**src/rtl/apb_dual_timers.sv**
```systemverilog
// apb_dual_timers: two independent SP804/CMSDK-compatible down-counting timers
// on an APB slave port, with per-timer and combined interrupt outputs.

// ---------------------------------------------------------------------------
// One timer channel: load/background-load register, control register,
// prescaler, 32/16-bit down counter and raw/masked interrupt status.
// ---------------------------------------------------------------------------
module apb_dual_timers_unit (
  input  logic        clk,
  input  logic        rst_n,
  input  logic        timclken_i,
  input  logic        wr_load_i,
  input  logic        wr_bgload_i,
  input  logic        wr_ctrl_i,
  input  logic        wr_intclr_i,
  input  logic [31:0] wdata_i,
  output logic [31:0] load_o,
  output logic [31:0] value_o,
  output logic [7:0]  ctrl_o,
  output logic        ris_o,
  output logic        mis_o
);

  // Control register layout, MSB first.
  typedef struct packed {
    logic       enable;    // [7]
    logic       periodic;  // [6] 1 = periodic, 0 = free-running
    logic       int_en;    // [5]
    logic       rsvd;      // [4] always reads 0
    logic [1:0] prescale;  // [3:2] 00 /1, 01 /16, 1x /256
    logic       size32;    // [1] 1 = 32-bit, 0 = 16-bit
    logic       one_shot;  // [0]
  } ctrl_t;

  localparam ctrl_t CTRL_RESET = ctrl_t'(8'h20);

  logic [31:0] load_q,  load_d;
  logic [31:0] value_q, value_d;
  ctrl_t       ctrl_q,  ctrl_d;
  logic [7:0]  presc_q, presc_d;
  logic        ris_q,   ris_d;
  logic        pend_q,  pend_d;

  logic        presc_term;
  logic        tick;
  logic        active_zero;
  logic        set_ris;

  // Prescaler: advances on each enabled TIMCLKEN edge, held clear while disabled.
  // NOTE: every variable assigned in an always_comb gets a default first, so no path can leave it unassigned and infer a latch.
  always_comb begin
    presc_d = presc_q;
    if (!ctrl_q.enable) begin
      presc_d = 8'd0;
    end else if (timclken_i) begin
      presc_d = presc_q + 8'd1;
    end
  end

  // Terminal-count detect for the selected division ratio.
  always_comb begin
    presc_term = 1'b1;
    case (ctrl_q.prescale)
      2'b00:   presc_term = 1'b1;
      2'b01:   presc_term = (presc_q[3:0] == 4'hF);
      default: presc_term = (presc_q == 8'hFF);
    endcase
  end

  assign tick        = timclken_i & ctrl_q.enable & presc_term;
  assign active_zero = ctrl_q.size32 ? (value_q == 32'd0) : (value_q[15:0] == 16'd0);

  // Counter next state: pending load beats decrement, which beats the zero action.
  always_comb begin
    value_d = value_q;
    pend_d  = pend_q;
    set_ris = 1'b0;
    if (timclken_i) begin
      if (pend_q) begin
        value_d = load_q;
        pend_d  = 1'b0;
      end else if (tick) begin
        if (!active_zero) begin
          if (ctrl_q.size32) begin
            value_d = value_q - 32'd1;
            set_ris = (value_q == 32'd1);
          end else begin
            value_d[15:0] = value_q[15:0] - 16'd1;
            set_ris       = (value_q[15:0] == 16'd1);
          end
        end else if (ctrl_q.one_shot) begin
          // Expired one-shot: hold at zero until software writes Load again.
          value_d = value_q;
        end else if (ctrl_q.periodic) begin
          value_d = load_q;
        end else if (ctrl_q.size32) begin
          value_d = 32'hFFFF_FFFF;
        end else begin
          value_d[15:0] = 16'hFFFF;
        end
      end
    end
    // A Load write arms a reload; it wins over the pending clear on the same edge.
    if (wr_load_i) begin
      pend_d = 1'b1;
    end
  end

  // Register writes and interrupt status; a new interrupt beats a same-edge clear.
  always_comb begin
    load_d = load_q;
    ctrl_d = ctrl_q;
    if (wr_load_i || wr_bgload_i) begin
      load_d = wdata_i;
    end
    if (wr_ctrl_i) begin
      ctrl_d = ctrl_t'(wdata_i[7:0] & 8'hEF);
    end
    ris_d = set_ris | (ris_q & ~wr_intclr_i);
  end

  // State registers.
  // NOTE: every flop, including the 32-bit load and value registers, has a reset value because software reads them straight after reset.
  // NOTE: sequential state is updated with non-blocking assignments so all flops sample the pre-edge values together.
  always_ff @(posedge clk or negedge rst_n) begin
    if (!rst_n) begin
      load_q  <= 32'd0;
      value_q <= 32'hFFFF_FFFF;
      ctrl_q  <= CTRL_RESET;
      presc_q <= 8'd0;
      ris_q   <= 1'b0;
      pend_q  <= 1'b0;
    end else begin
      load_q  <= load_d;
      value_q <= value_d;
      ctrl_q  <= ctrl_d;
      presc_q <= presc_d;
      ris_q   <= ris_d;
      pend_q  <= pend_d;
    end
  end

  assign load_o  = load_q;
  assign value_o = value_q;
  assign ctrl_o  = ctrl_q;
  assign ris_o   = ris_q;
  assign mis_o   = ris_q & ctrl_q.int_en;

endmodule

// ---------------------------------------------------------------------------
// Top level: APB decode, read mux, ID registers and interrupt outputs.
// ---------------------------------------------------------------------------
module apb_dual_timers (
  input  logic        PCLK,
  input  logic        PRESETn,
  input  logic        PSEL,
  input  logic        PENABLE,
  input  logic [11:2] PADDR,
  input  logic        PWRITE,
  input  logic [31:0] PWDATA,
  input  logic        TIMCLK,
  input  logic        TIMCLKEN1,
  input  logic        TIMCLKEN2,
  input  logic [3:0]  ECOREVNUM,
  output logic [31:0] PRDATA,
  output logic        PSLVERR,
  output logic        TIMINT1,
  output logic        TIMINT2,
  output logic        TIMINTC
);

  // Register index within a timer's 8-word window.
  typedef enum logic [2:0] {
    REG_LOAD   = 3'd0,
    REG_VALUE  = 3'd1,
    REG_CTRL   = 3'd2,
    REG_INTCLR = 3'd3,
    REG_RIS    = 3'd4,
    REG_MIS    = 3'd5,
    REG_BGLOAD = 3'd6,
    REG_NONE   = 3'd7
  } reg_idx_t;

  // TIMCLK is a compatibility-only pin; counting runs on PCLK.
  logic unused_timclk;
  assign unused_timclk = TIMCLK;

  logic        wr_en;
  logic        timer_win;
  logic        id_win;
  reg_idx_t    reg_idx;
  logic [1:0]  wr_timer;
  logic [31:0] rdata;

  logic [31:0] load1, value1, load2, value2;
  logic [7:0]  ctrl1, ctrl2;
  logic        ris1, mis1, ris2, mis2;

  assign wr_en     = PSEL & PWRITE & PENABLE;
  assign timer_win = (PADDR[11:6] == 6'h00);
  assign id_win    = (PADDR[11:6] == 6'h3F);
  assign reg_idx   = reg_idx_t'(PADDR[4:2]);
  assign wr_timer  = {wr_en & timer_win & PADDR[5], wr_en & timer_win & ~PADDR[5]};

  apb_dual_timers_unit u_timer1 (
    .clk         (PCLK),
    .rst_n       (PRESETn),
    .timclken_i  (TIMCLKEN1),
    .wr_load_i   (wr_timer[0] && (reg_idx == REG_LOAD)),
    .wr_bgload_i (wr_timer[0] && (reg_idx == REG_BGLOAD)),
    .wr_ctrl_i   (wr_timer[0] && (reg_idx == REG_CTRL)),
    .wr_intclr_i (wr_timer[0] && (reg_idx == REG_INTCLR)),
    .wdata_i     (PWDATA),
    .load_o      (load1),
    .value_o     (value1),
    .ctrl_o      (ctrl1),
    .ris_o       (ris1),
    .mis_o       (mis1)
  );

  apb_dual_timers_unit u_timer2 (
    .clk         (PCLK),
    .rst_n       (PRESETn),
    .timclken_i  (TIMCLKEN2),
    .wr_load_i   (wr_timer[1] && (reg_idx == REG_LOAD)),
    .wr_bgload_i (wr_timer[1] && (reg_idx == REG_BGLOAD)),
    .wr_ctrl_i   (wr_timer[1] && (reg_idx == REG_CTRL)),
    .wr_intclr_i (wr_timer[1] && (reg_idx == REG_INTCLR)),
    .wdata_i     (PWDATA),
    .load_o      (load2),
    .value_o     (value2),
    .ctrl_o      (ctrl2),
    .ris_o       (ris2),
    .mis_o       (mis2)
  );

  // Combinational read mux; idle bus and unmapped addresses read zero.
  always_comb begin
    rdata = 32'd0;
    if (PSEL && !PWRITE) begin
      if (timer_win) begin
        case (reg_idx)
          REG_LOAD,
          REG_BGLOAD: rdata = PADDR[5] ? load2 : load1;
          REG_VALUE:  rdata = PADDR[5] ? value2 : value1;
          REG_CTRL:   rdata = {24'd0, (PADDR[5] ? ctrl2 : ctrl1)};
          REG_RIS:    rdata = {31'd0, (PADDR[5] ? ris2 : ris1)};
          REG_MIS:    rdata = {31'd0, (PADDR[5] ? mis2 : mis1)};
          default:    rdata = 32'd0;
        endcase
      end else if (id_win) begin
        case (PADDR[5:2])
          4'h4:    rdata = 32'h0000_0004;
          4'h8:    rdata = 32'h0000_0023;
          4'h9:    rdata = 32'h0000_00B8;
          4'hA:    rdata = 32'h0000_001B;
          4'hB:    rdata = {24'd0, ECOREVNUM, 4'h0};
          4'hC:    rdata = 32'h0000_000D;
          4'hD:    rdata = 32'h0000_00F0;
          4'hE:    rdata = 32'h0000_0005;
          4'hF:    rdata = 32'h0000_00B1;
          default: rdata = 32'd0;
        endcase
      end
    end
  end

  assign PRDATA  = rdata;
  assign PSLVERR = 1'b0;
  assign TIMINT1 = mis1;
  assign TIMINT2 = mis2;
  assign TIMINTC = mis1 | mis2;

endmodule

```
**config.mk**
```make
export PLATFORM = ihp-sg13g2
export DESIGN_NAME = apb_dual_timers
export DESIGN_NICKNAME = d
export VERILOG_FILES = /design/src/rtl/apb_dual_timers.sv
export SDC_FILE = /design/constraint.sdc
export NUM_CORES = 1
export LEC_CHECK = 0
export BUFFER_PORTS_ARGS = -buffer_cell sg13g2_buf_2
export CORE_MARGIN = 20
export CORE_UTILIZATION = 35
export CTS_CLUSTER_DIAMETER = 60
export DETAILED_ROUTE_END_ITERATION = 8
export HOLD_SLACK_MARGIN = 0.05
export PLACE_DENSITY_LB_ADDON = 0.12
export SLEW_MARGIN = 20
export SYNTH_ARGS = -nofsm -noshare
export SYNTH_HDL_FRONTEND = slang
export SYNTH_HIERARCHICAL = 1
export SYNTH_SLANG_ARGS = --single-unit
```
**constraint.sdc**
```tcl
create_clock -name PCLK -period 1.65 [get_ports PCLK]
set_input_delay 0.33 -clock PCLK [delete_from_list [all_inputs] [get_ports PCLK]]
set_output_delay 0.33 -clock PCLK [all_outputs]
set_load 0.02 [all_outputs]
```
==> summary.md, run 1 <==
| Metric | Value |
|---|---|
| Post-synthesis cell count | `1,246` |
| Reg clk slew, reported paths | `20 ps` |
| Net Sw Frac | `16.27%` |
| Die width | `275.4 um` |
| Area leader, netlist | `dfrbpq_1` |
| Failing checks | `fanout limit, setup timing` |
| Drt first-iter violations | `514` |
| Max-fanout violation count | `1` |
| Synthesized cell area | `0.01939 mm2` |
| Hold Path Class | `in2reg` |
| Number of global-route vias before repair | `10,310` |
| Skew-Pair Late Insertion Delay | `370 ps` |
| Pre-antenna DRT Iters | `5` |
| Worst-margin pin slew | `272.1 ps` |
| WP data arrival | `1340 ps` |
| Startpoint types | `input port` |
| Register area share after synthesis | `40.94%` |
| Initial Util | `35.75%` |
| Library cells used by synthesis | `37` |
| Cell Count, Final, Fillers Out | `1,601` |
| Largest net degree at the start of global routing | `17` |
| Crit path setup slack, layout | `-16.19 ps` |
| Placed Cells | `1,510` |
| Final hold slack | `149.8 ps` |
| Final hold violation count | `0` |
| TritonCTS clock tree | `built` |
| Site row count | `61` |
| Critical path endpoint category | `output pin` |
| Filler cells | `3,302` |
| TritonCTS Buffers | `49` |
| Minimum clock period | `1666 ps` |
| Nets | `1,655` |
| Initial antenna violation count | `0` |
| RSZ-0062 raised after global routing | `yes` |
| Max-Cap Viols | `0` |
| Switch Pwr | `0.001619 W` |
| Slew headroom | `89.15%` |
| Most common cell after layout, fill and taps aside | `buf_1` |
| Clock Tree Buf Depth | `3` |
| Port bufs | `87` |
| Vias | `10,210` |
| Vias per inst | `6.378` |
| Placer's final routability congestion estimate | `0.4901` |
| Pleak | `2043 nW` |
| Max VDD drop | `8.123 mV` |
| Yosys warning count | `5` |
| Detailed Route WL | `51,780 um` |
| Synthesized area per cell | `15.56 um2` |
| Core area | `0.05423 mm2` |
| Routed Antenna Nets | `0` |
| Ports | `90` |
| Clock Skew | `7.666 ps` |
| Die Y | `275.4 um` |
| Tap cells | `0` |
| Gr usage total | `8.772%` |
| CTS Sinks | `162` |
| CTS H-tree depth | `5` |
| Max Slew Vio Count | `0` |
| Seq pwr share | `53.1%` |
| Tot Pwr | `0.009952 W` |
| First-pass GRT wire length | `76,170 um` |
| Power share of the clock group | `42.8%` |
| Metal2 WL | `26,270 um` |
| Area grow syn2layout | `24.13%` |
| Critical path type | `in2out` |
| Proportion of layout cells with a drive suffix above 1 | `21.49%` |
| Area share of the largest cell type after synthesis | `40.94%` |
| Top cells by area, synth | `dfrbpq_1, mux2_1, o21ai_1, nor2_1, a21oi_1` |
| CTS root buf | `buf_8` |
| Hpwl dp | `41,230 um` |
| Syn nets | `1,300` |
| Synth Register Bits | `162` |
| Grt ovf | `0` |
| Diode count | `0` |
| Most frequent cells in the layout | `buf_1, dfrbpq_1, o21ai_1, mux2_1, nor2_1` |
| Die ar. | `0.07583 mm2` |
| Combinational Power Share | `4.1%` |
| WL/cell | `32.34 um` |
| Metal3 WL post-DR | `23,960 um` |
| Power Density | `413.5 mW/mm2` |
| Internal | `0.008331 W` |
| Finish-stage setup viols | `4` |
| End-of-flow core utilization | `44.38%` |
| DRC viols | `0` |
| # hold bufs at CTS | `0` |
| Req. time, crit path | `1320 ps` |
| Reg-to-reg setup timing slack | `60 ps` |
| Peak Freq | `0.6002 GHz` |
| Fin crit share | `101.0%` |
| Status | `finished with violations` |
| Metal4 WL | `1527 um` |
| Highest net fanout along the worst path | `6` |
-- power by group through the flow --
stage / Combinational, W / Sequential [W] / Clock (W)
CTS: 0.000397 / 0.00528 / 0.00430
floorplan: 0.000173 / 0.00532 / 0
detailed placement: 0.000392 / 0.00532 / 0
global placement: 0.000389 / 0.00532 / 0
global route: 0.000446 / 0.00528 / 0.00449
finish: 0.000413 / 0.00528 / 0.00426
-- critical path: stages --
cell     delay (ps)
buf_16           60
or4_1           210
or4_1           220
buf_8           110
buf_2            90
a21oi_2          60
a21o_1          150
buf_8           100
-- through the flow --
step | area (um2) | worst slack (ps) | setup TNS, ps
after detailed placement | 21540 | -138.4 | -6605
after global routing | 24070 | -73.18 | -1880
after floorplan | 19390 | 60.60 | 0
after CTS | 23260 | -18.20 | -28.38
final | 24070 | -16.19 | -43.78
after global placement | 21540 | -86.31 | -4005
-- flip-flops by register name, indices dropped and copies added (netlist names) --
register and flops:
u_timer1/ctrl_o 7, u_timer1/load_o 32, u_timer1/pend_q 1, u_timer1/presc_q 8
u_timer1/ris_o 1, u_timer1/value_o 32, u_timer2/ctrl_o 7, u_timer2/load_o 32
u_timer2/pend_q 1, u_timer2/presc_q 8, u_timer2/ris_o 1, u_timer2/value_o 32
-- worst paths after layout --
check                                     start  depth (start not counted)                   end
max                                    PADDR[8]                          8             PRDATA[1]
min                                   PWDATA[5]                          2    u_timer1/ctrl_o[5]
max reg2reg                u_timer1/value_o[18]                          8  u_timer1/value_o[17]
min reg2reg                u_timer2/value_o[24]                          2  u_timer2/value_o[24]
max in group asynchronous               PRESETn                          3    u_timer2/ctrl_o[5]
min in group asynchronous               PRESETn                          2   u_timer2/load_o[25]
-- kinds of logic (layout without fill, tap and decap cells) --
kind of cell / Yosys count / in the layout / share of synthesized area (%)
DFF: 162 / 162 / 40.94
AOI/OAI and AO/OA: 305 / 305 / 15.36
and+or+nand+nor: 446 / 446 / 20.43
other: 3 / 3 / 0.1123
buffers and inverters: 183 / 538 / 9.705
muxes: 131 / 131 / 12.26
xor gates and xnor gates: 16 / 16 / 1.198
-- cell usage after synthesis --
| cell type | count |
|---|---|
| or2_1 | 18 |
| nor3_1 | 39 |
| nor2_2 | 3 |
| nor4_2 | 6 |
| nand2_1 | 67 |
| nor2_1 | 150 |
| inv_1 | 92 |
| nor3_2 | 7 |
| buf_2 | 16 |
| nor4_1 | 22 |
| nand2b_2 | 1 |
| a21oi_1 | 78 |
| and3_1 | 2 |
| a21oi_2 | 6 |
| xnor2_1 | 14 |
| dfrbpq_1 | 162 |
| nor2b_2 | 4 |
| o21ai_1 | 147 |
| nand4_1 | 25 |
| buf_16 | 5 |
| nor2b_1 | 14 |
| buf_4 | 15 |
| mux2_1 | 131 |
| tielo | 3 |
| or4_1 | 4 |
| nand2_2 | 2 |
| buf_8 | 24 |
| and4_1 | 7 |
| a21o_1 | 13 |
| a21o_2 | 2 |
| and2_1 | 36 |
| nand3_1 | 29 |
| buf_1 | 31 |
| a22oi_1 | 55 |
| nand2b_1 | 10 |
| xor2_1 | 2 |
| a221oi_1 | 4 |
-- final cells by class --
cell class,count,area [um2],area share (%)
sequential,162,7951,33.04
inverter,92,511.7,2.126
multi-input combinational,898,9749,40.51
tie,3,21.77,0.09047
timing repair buffer,395,4318,17.94
clock inverter,2,10.89,0.04524
clock buffer,49,1504,6.250
-- routing by layer --
metal | vias to the layer above | track usage (%) | part of all wire [%]
Metal1 | 5167 | - | -
Metal5 | - | 0 | 0.023
Metal3 | 248 | 14.79 | 46
Metal4 | 6 | 0.09015 | 2.9
Metal2 | 4790 | 20.81 | 51
-- timing repair --
item,in CTS,in global routing
resized for setup,25,90
setup buffers,6,34
pin swaps,8,59
endpoints found under the setup margin,37,91
Note: power is estimated with default switching activity, not from simulation.
==> run 2: changes to the inputs <==
--- a/config.mk
+++ b/config.mk
@@ -5,13 +5,13 @@
 export SDC_FILE = /design/constraint.sdc
 export NUM_CORES = 1
 export LEC_CHECK = 0
+export ABC_CLOCK_PERIOD_IN_PS = 1650
 export BUFFER_PORTS_ARGS = -buffer_cell sg13g2_buf_2
 export CORE_MARGIN = 20
 export CORE_UTILIZATION = 35
 export CTS_CLUSTER_DIAMETER = 60
 export DETAILED_ROUTE_END_ITERATION = 8
 export HOLD_SLACK_MARGIN = 0.05
-export PLACE_DENSITY_LB_ADDON = 0.12
 export SLEW_MARGIN = 20
 export SYNTH_ARGS = -nofsm -noshare
 export SYNTH_HDL_FRONTEND = slang
==> run 2 against run 1 <==
The run still ends with fanout limit, setup timing unresolved. Combinational power is 3% lower. Sequential power is essentially flat. Hold slack gained 7.8 ps. Cell count decreased by 2.1%. Core utilization is 0.92 points lower. Wire length is 7.6% lower. Non-clock buffer count down 34. Global-route usage fell by 0.72 points. Clock skew hardly changed. Critical path depth fell by 1. Clock-buffer cell count unchanged. First-iteration DRC count increased by 52%. Highest routed layer unchanged.
==> summary.md, run 2 (synthesized netlist as in run 1, its figures left out) <==
| Metric | Value |
|---|---|
| Largest net degree at the start of global routing | `17` |
| CTS Sinks | `162` |
| Vias per inst | `6.737` |
| Filler cells | `3,249` |
| Die ar. | `0.07583 mm2` |
| CP Cell Sequence | `buf_16, or4_1, or4_1, buf_8, a221oi_1, a21o_1, buf_8` |
| TritonCTS clock tree | `built` |
| Fin crit share | `102.4%` |
| Slew headroom | `88.78%` |
| Die Y | `275.4 um` |
| Max stage delay cell, worst path | `or4_1` |
| Ports | `90` |
| Worst-margin pin slew | `281.4 ps` |
| Power share of the clock group | `42.6%` |
| Req. time, crit path | `1320 ps` |
| Gr usage total | `8.055%` |
| CTS H-tree depth | `5` |
| First-pass GRT wire length | `71,090 um` |
| Max Slew Vio Count | `0` |
| Crit path setup slack, layout | `-39.00 ps` |
| Die width | `275.4 um` |
| Initial Util | `35.75%` |
| Site row count | `61` |
| Most frequent cells in the layout | `buf_1, dfrbpq_1, o21ai_1, nor2_1, mux2_1` |
| Detailed Route WL | `47,820 um` |
| Finish-stage setup viols | `2` |
| Startpoint types | `input port` |
| Hold Path Class | `in2reg` |
| Diode count | `0` |
| Highest net fanout along the worst path | `7` |
| Hpwl dp | `37,900 um` |
| Max VDD drop | `12.69 mV` |
| Most common cell after layout, fill and taps aside | `buf_1` |
| Area of the multi-input gates | `0.009743 mm2` |
| Core area | `0.05423 mm2` |
| Port bufs | `87` |
| WP data arrival | `1360 ps` |
| Reg area | `0.007953 mm2` |
| DRC viols | `0` |
| Pre-antenna DRT Iters | `5` |
| Status | `finished with violations` |
| Routed Antenna Nets | `0` |
| Combinational Power Share | `4.1%` |
| Failing checks | `fanout limit, setup timing` |
| # hold bufs at CTS | `0` |
| RSZ-0062 raised after global routing | `yes` |
| Metal2 WL | `24,420 um` |
| Placer's final routability congestion estimate | `0.4935` |
| Switch Pwr | `0.001581 W` |
| Vias | `10,560` |
| Metal3 WL post-DR | `20,020 um` |
| Peak Freq | `0.5921 GHz` |
| Metal4 WL | `3361 um` |
| Max-fanout violation count | `1` |
| Initial antenna violation count | `0` |
| Skew-Pair Late Insertion Delay | `370 ps` |
| Final hold violation count | `0` |
| Pleak | `2075 nW` |
| Max-Cap Viols | `0` |
| Nets | `1,621` |
| Number of global-route vias before repair | `10,070` |
| Clock Skew | `7.224 ps` |
| Grt ovf | `0` |
| Critical path type | `in2out` |
| Critical path endpoint category | `output pin` |
| Seq pwr share | `53.3%` |
| Tot Pwr | `0.009902 W` |
| WL/cell | `30.52 um` |
| CTS root buf | `buf_8` |
| Drt first-iter violations | `779` |
| Proportion of layout cells with a drive suffix above 1 | `20.68%` |
| Power Density | `420.1 mW/mm2` |
| Clock Tree Buf Depth | `3` |
| Area grow syn2layout | `21.56%` |
| Minimum clock period | `1689 ps` |
| Reg clk slew, reported paths | `30 ps` |
| Internal | `0.008318 W` |
| Setup WS pre-CTS | `-166.1 ps` |
| TritonCTS Buffers | `49` |
| CP delay by family, top | `simple AND/OR/NAND/NOR gates` |
| Max incr delay on CP | `240 ps` |
| Net Sw Frac | `15.97%` |
| Buf/Inv on CP | `3` |
| Tap cells | `0` |
## run 2: changes by cell type in the layout (fill, tap and decap cells not counted), sizes merged
cell / previous run / this run
buf: 444 / 410
## run 2: worst paths after layout
check                                     start              endpoint  slack (ps)  depth (start not counted)
min in group asynchronous               PRESETn   u_timer1/load_o[31]         360                          2
max                                    PADDR[8]             PRDATA[6]         -40                          7
min reg2reg                u_timer2/value_o[24]  u_timer2/value_o[24]         300                          2
max reg2reg                u_timer2/value_o[11]  u_timer2/value_o[20]          20                          9
min                                  PWDATA[19]   u_timer1/load_o[19]         160                          2
max in group asynchronous               PRESETn   u_timer1/presc_q[2]         860                          3
## run 2: what timing repair did
item,4_1_cts,5_1_grt
pin swaps,5,53
setup buffers,4,39
endpoints found under the hold margin,0,0
endpoints found under the setup margin,30,84
resized for setup,19,92
## run 2: power groups by stage
stage               Combinational, W  Sequential [W]  Clock [W]
finish                      0.000402         0.00528    0.00422
global route                0.000431         0.00528    0.00442
CTS                         0.000383         0.00528    0.00424
detailed placement          0.000379         0.00532          0
global placement            0.000374         0.00532          0
floorplan                   0.000173         0.00532          0
## run 2: worst register-to-register path, stage delays in order, from the launching register on
cell and delay, ps:
dfrbpq_2 190, nand4_1 190, or4_1 280, buf_2 100, nor4_2 190, a21oi_2 150
nand2_2 150, buf_2 130, nor2_1 50, a22oi_1 70
## run 2: per-layer routing
metal	share of wire (%)	global-route usage, %
Metal5	0.019	0
Metal4	7.0	0.6141
Metal3	42	12.15
Metal2	51	20.39
## run 2: per-stage QoR
stage | hold slack (ps) | TNS [ps] | instances | instance area, um2 | utilization, %
2_1_floorplan | 279.9 | 0 | 1246 | 19390 | -
3_3_place_gp | 295.1 | -6560 | 1474 | 21050 | 38.82
3_5_place_dp | 297.2 | -10890 | 1474 | 21050 | 38.82
4_1_cts | 125.9 | 0 | 1528 | 22690 | 41.83
5_1_grt | 127.8 | -1595 | 1567 | 23570 | 43.46
6_report | 157.6 | -40.07 | 1567 | 23570 | 43.46
## run 2: cell type report
| type | instances | area share, % |
|---|---|---|
| inverters | 92 | 2.163 |
| clock buffers | 49 | 6.382 |
| tie cells | 3 | 0.09238 |
| clock inverters | 2 | 0.04619 |
| repair buffers | 361 | 16.24 |
| multi-input cells | 898 | 41.34 |
| flip-flops and latches | 162 | 33.74 |
==> run 3: changes to the inputs <==
--- a/config.mk
+++ b/config.mk
@@ -6,13 +6,11 @@
 export NUM_CORES = 1
 export LEC_CHECK = 0
 export ABC_CLOCK_PERIOD_IN_PS = 1650
-export BUFFER_PORTS_ARGS = -buffer_cell sg13g2_buf_2
-export CORE_MARGIN = 20
+export BUFFER_PORTS_ARGS = -buffer_cell sg13g2_buf_4
 export CORE_UTILIZATION = 35
 export CTS_CLUSTER_DIAMETER = 60
 export DETAILED_ROUTE_END_ITERATION = 8
 export HOLD_SLACK_MARGIN = 0.05
-export SLEW_MARGIN = 20
 export SYNTH_ARGS = -nofsm -noshare
 export SYNTH_HDL_FRONTEND = slang
 export SYNTH_HIERARCHICAL = 1
==> run 3 against run 2 <==
The run still ends with fanout limit, setup timing unresolved. Cell count fell by 0.77%. Via count is 2.2% lower. Hold slack got worse by 19 ps. Critical path depth up 1. Combinational power rose by 6.5%. Die area down 3.6%. Critical endpoint is now PRDATA[4]. Largest cell class unchanged. Highest routed layer unchanged.
==> summary.md, run 3 (synthesized netlist as in run 1, its figures left out) <==
| Metric | Value |
|---|---|
| Status | `finished with violations` |
| Failing checks | `fanout limit, setup timing` |
| # hold bufs at CTS | `0` |
| First-pass GRT wire length | `70,140 um` |
| Initial antenna violation count | `0` |
| Ports | `90` |
| Clock Tree Buf Depth | `3` |
| TritonCTS Buffers | `49` |
| WL/cell | `30.36 um` |
| Hold Path Class | `in2reg` |
| Worst-margin pin slew | `281.3 ps` |
| Max-Cap Viols | `0` |
| Max VDD drop | `12.50 mV` |
| Startpoint types | `input port` |
| Clock Skew | `5.974 ps` |
| Fin crit share | `100.9%` |
| CTS root buf | `buf_8` |
| Port bufs | `87` |
| Crit path setup slack, layout | `-14.39 ps` |
| Initial Util | `35.82%` |
| Core area | `0.05412 mm2` |
| Routed Antenna Nets | `0` |
| DRC viols | `0` |
| Die width | `270.4 um` |
| Placer's final routability congestion estimate | `0.4859` |
| Minimum clock period | `1664 ps` |
| Pre-antenna DRT Iters | `5` |
| Max-fanout violation count | `1` |
| Number of global-route vias before repair | `9,898` |
| Tap cells | `0` |
| Hpwl dp | `37,340 um` |
| Peak Freq | `0.6008 GHz` |
| Tot Pwr | `0.009935 W` |
| Max Slew Vio Count | `0` |
| Proportion of layout cells with a drive suffix above 1 | `18.26%` |
| Drt first-iter violations | `803` |
| Nets | `1,609` |
| Reg clk slew, reported paths | `30 ps` |
| Vias | `10,320` |
| End-of-flow core utilization | `43.69%` |
| Die ar. | `0.07310 mm2` |
| TritonCTS clock tree | `built` |
| Most common cell after layout, fill and taps aside | `buf_1` |
| CTS H-tree depth | `5` |
| WP data arrival | `1330 ps` |
| Req. time, crit path | `1320 ps` |
| RSZ-0062 raised after global routing | `yes` |
| Slew headroom | `88.78%` |
| Area grow syn2layout | `21.94%` |
| Die Y | `270.4 um` |
| Power Density | `420.2 mW/mm2` |
| Site row count | `61` |
| Finish-stage setup viols | `3` |
| Diode count | `0` |
| Pleak | `2059 nW` |
| Critical path endpoint category | `output pin` |
| Largest net degree at the start of global routing | `17` |
| Skew-Pair Late Insertion Delay | `370 ps` |
| Gr usage total | `8.287%` |
| Vias per inst | `6.637` |
| Critical path type | `in2out` |
| Filler cells | `3,277` |
| Grt ovf | `0` |
| Final hold violation count | `0` |
| Highest net fanout along the worst path | `7` |
| Most frequent cells in the layout | `buf_1, dfrbpq_1, o21ai_1, nor2_1, mux2_1` |
| CTS Sinks | `162` |
| Detailed Route WL | `47,210 um` |
run 3: final cells by class:
type	count	area, um2	share of cell area [%]
inverters	92	508.0	2.149
repair buffers	349	4003	16.93
multi-input cells	898	9642	40.78
clock buffers	49	1504	6.362
flip-flops and latches	162	7954	33.64
tie cells	3	21.77	0.09209
clock inverters	2	10.89	0.04604
run 3: worst max-delay path, stage by stage:
cell      delay (ps)
buf_4             60
or4_1            210
or4_1            210
buf_8            100
buf_8             70
a21oi_1          130
nand2b_1         120
buf_8             80
run 3: metal layers:
| metal | up-vias | track usage [%] | share of wire [%] | wire length [um] |
|---|---|---|---|---|
| Metal3 | 420 | 12.64 | 42 | 19940 |
| Metal1 | 5082 | - | - | - |
| Metal2 | 4813 | 21.14 | 52 | 24620 |
| Metal5 | - | 0 | 0.11 | 53 |
| Metal4 | 6 | 0.2230 | 5.5 | 2597 |
run 3: path summary, 6_finish.rpt:
check                      depth (start not counted)              endpoint            startpoint  slack [ps]
min                                                2    u_timer2/ctrl_o[5]             PWDATA[5]         140
max in group asynchronous                          3   u_timer1/presc_q[3]               PRESETn         960
min reg2reg                                        2  u_timer2/value_o[24]  u_timer2/value_o[24]         310
max reg2reg                                        9   u_timer1/value_o[9]  u_timer1/value_o[18]          80
min in group asynchronous                          2  u_timer2/value_o[28]               PRESETn         290
max                                                8             PRDATA[4]              PADDR[7]         -10
run 3: stage by stage:
| stage | setup TNS [ps] | hold WS [ps] | instance area [um2] | instances | worst slack (ps) |
|---|---|---|---|---|---|
| after global routing | -1118 | 100.9 | 23640 | 1555 | -64.78 |
| after CTS | -14.90 | 113.9 | 23130 | 1522 | -10.01 |
| after global placement | -7660 | 290.1 | 21430 | 1468 | -149.9 |
| after floorplan | 0 | 279.9 | 19390 | 1246 | 60.60 |
| final | -36.54 | 138.6 | 23640 | 1555 | -14.39 |
| after detailed placement | -6716 | 298.2 | 21430 | 1468 | -149.9 |
run 3: power breakdown:
part | internal, W | switching, W
Combinational | 0.000204 | 0.000224
Clock | 0.00288 | 0.00135
Sequential | 0.00526 | 0.0000174
run 3: timing repair:
| item | in CTS | in global routing |
|---|---|---|
| setup buffers | 3 | 33 |
| pin swaps | 4 | 26 |
| gates resized for setup | 21 | 44 |
| endpoints found under the setup margin | 29 | 93 |
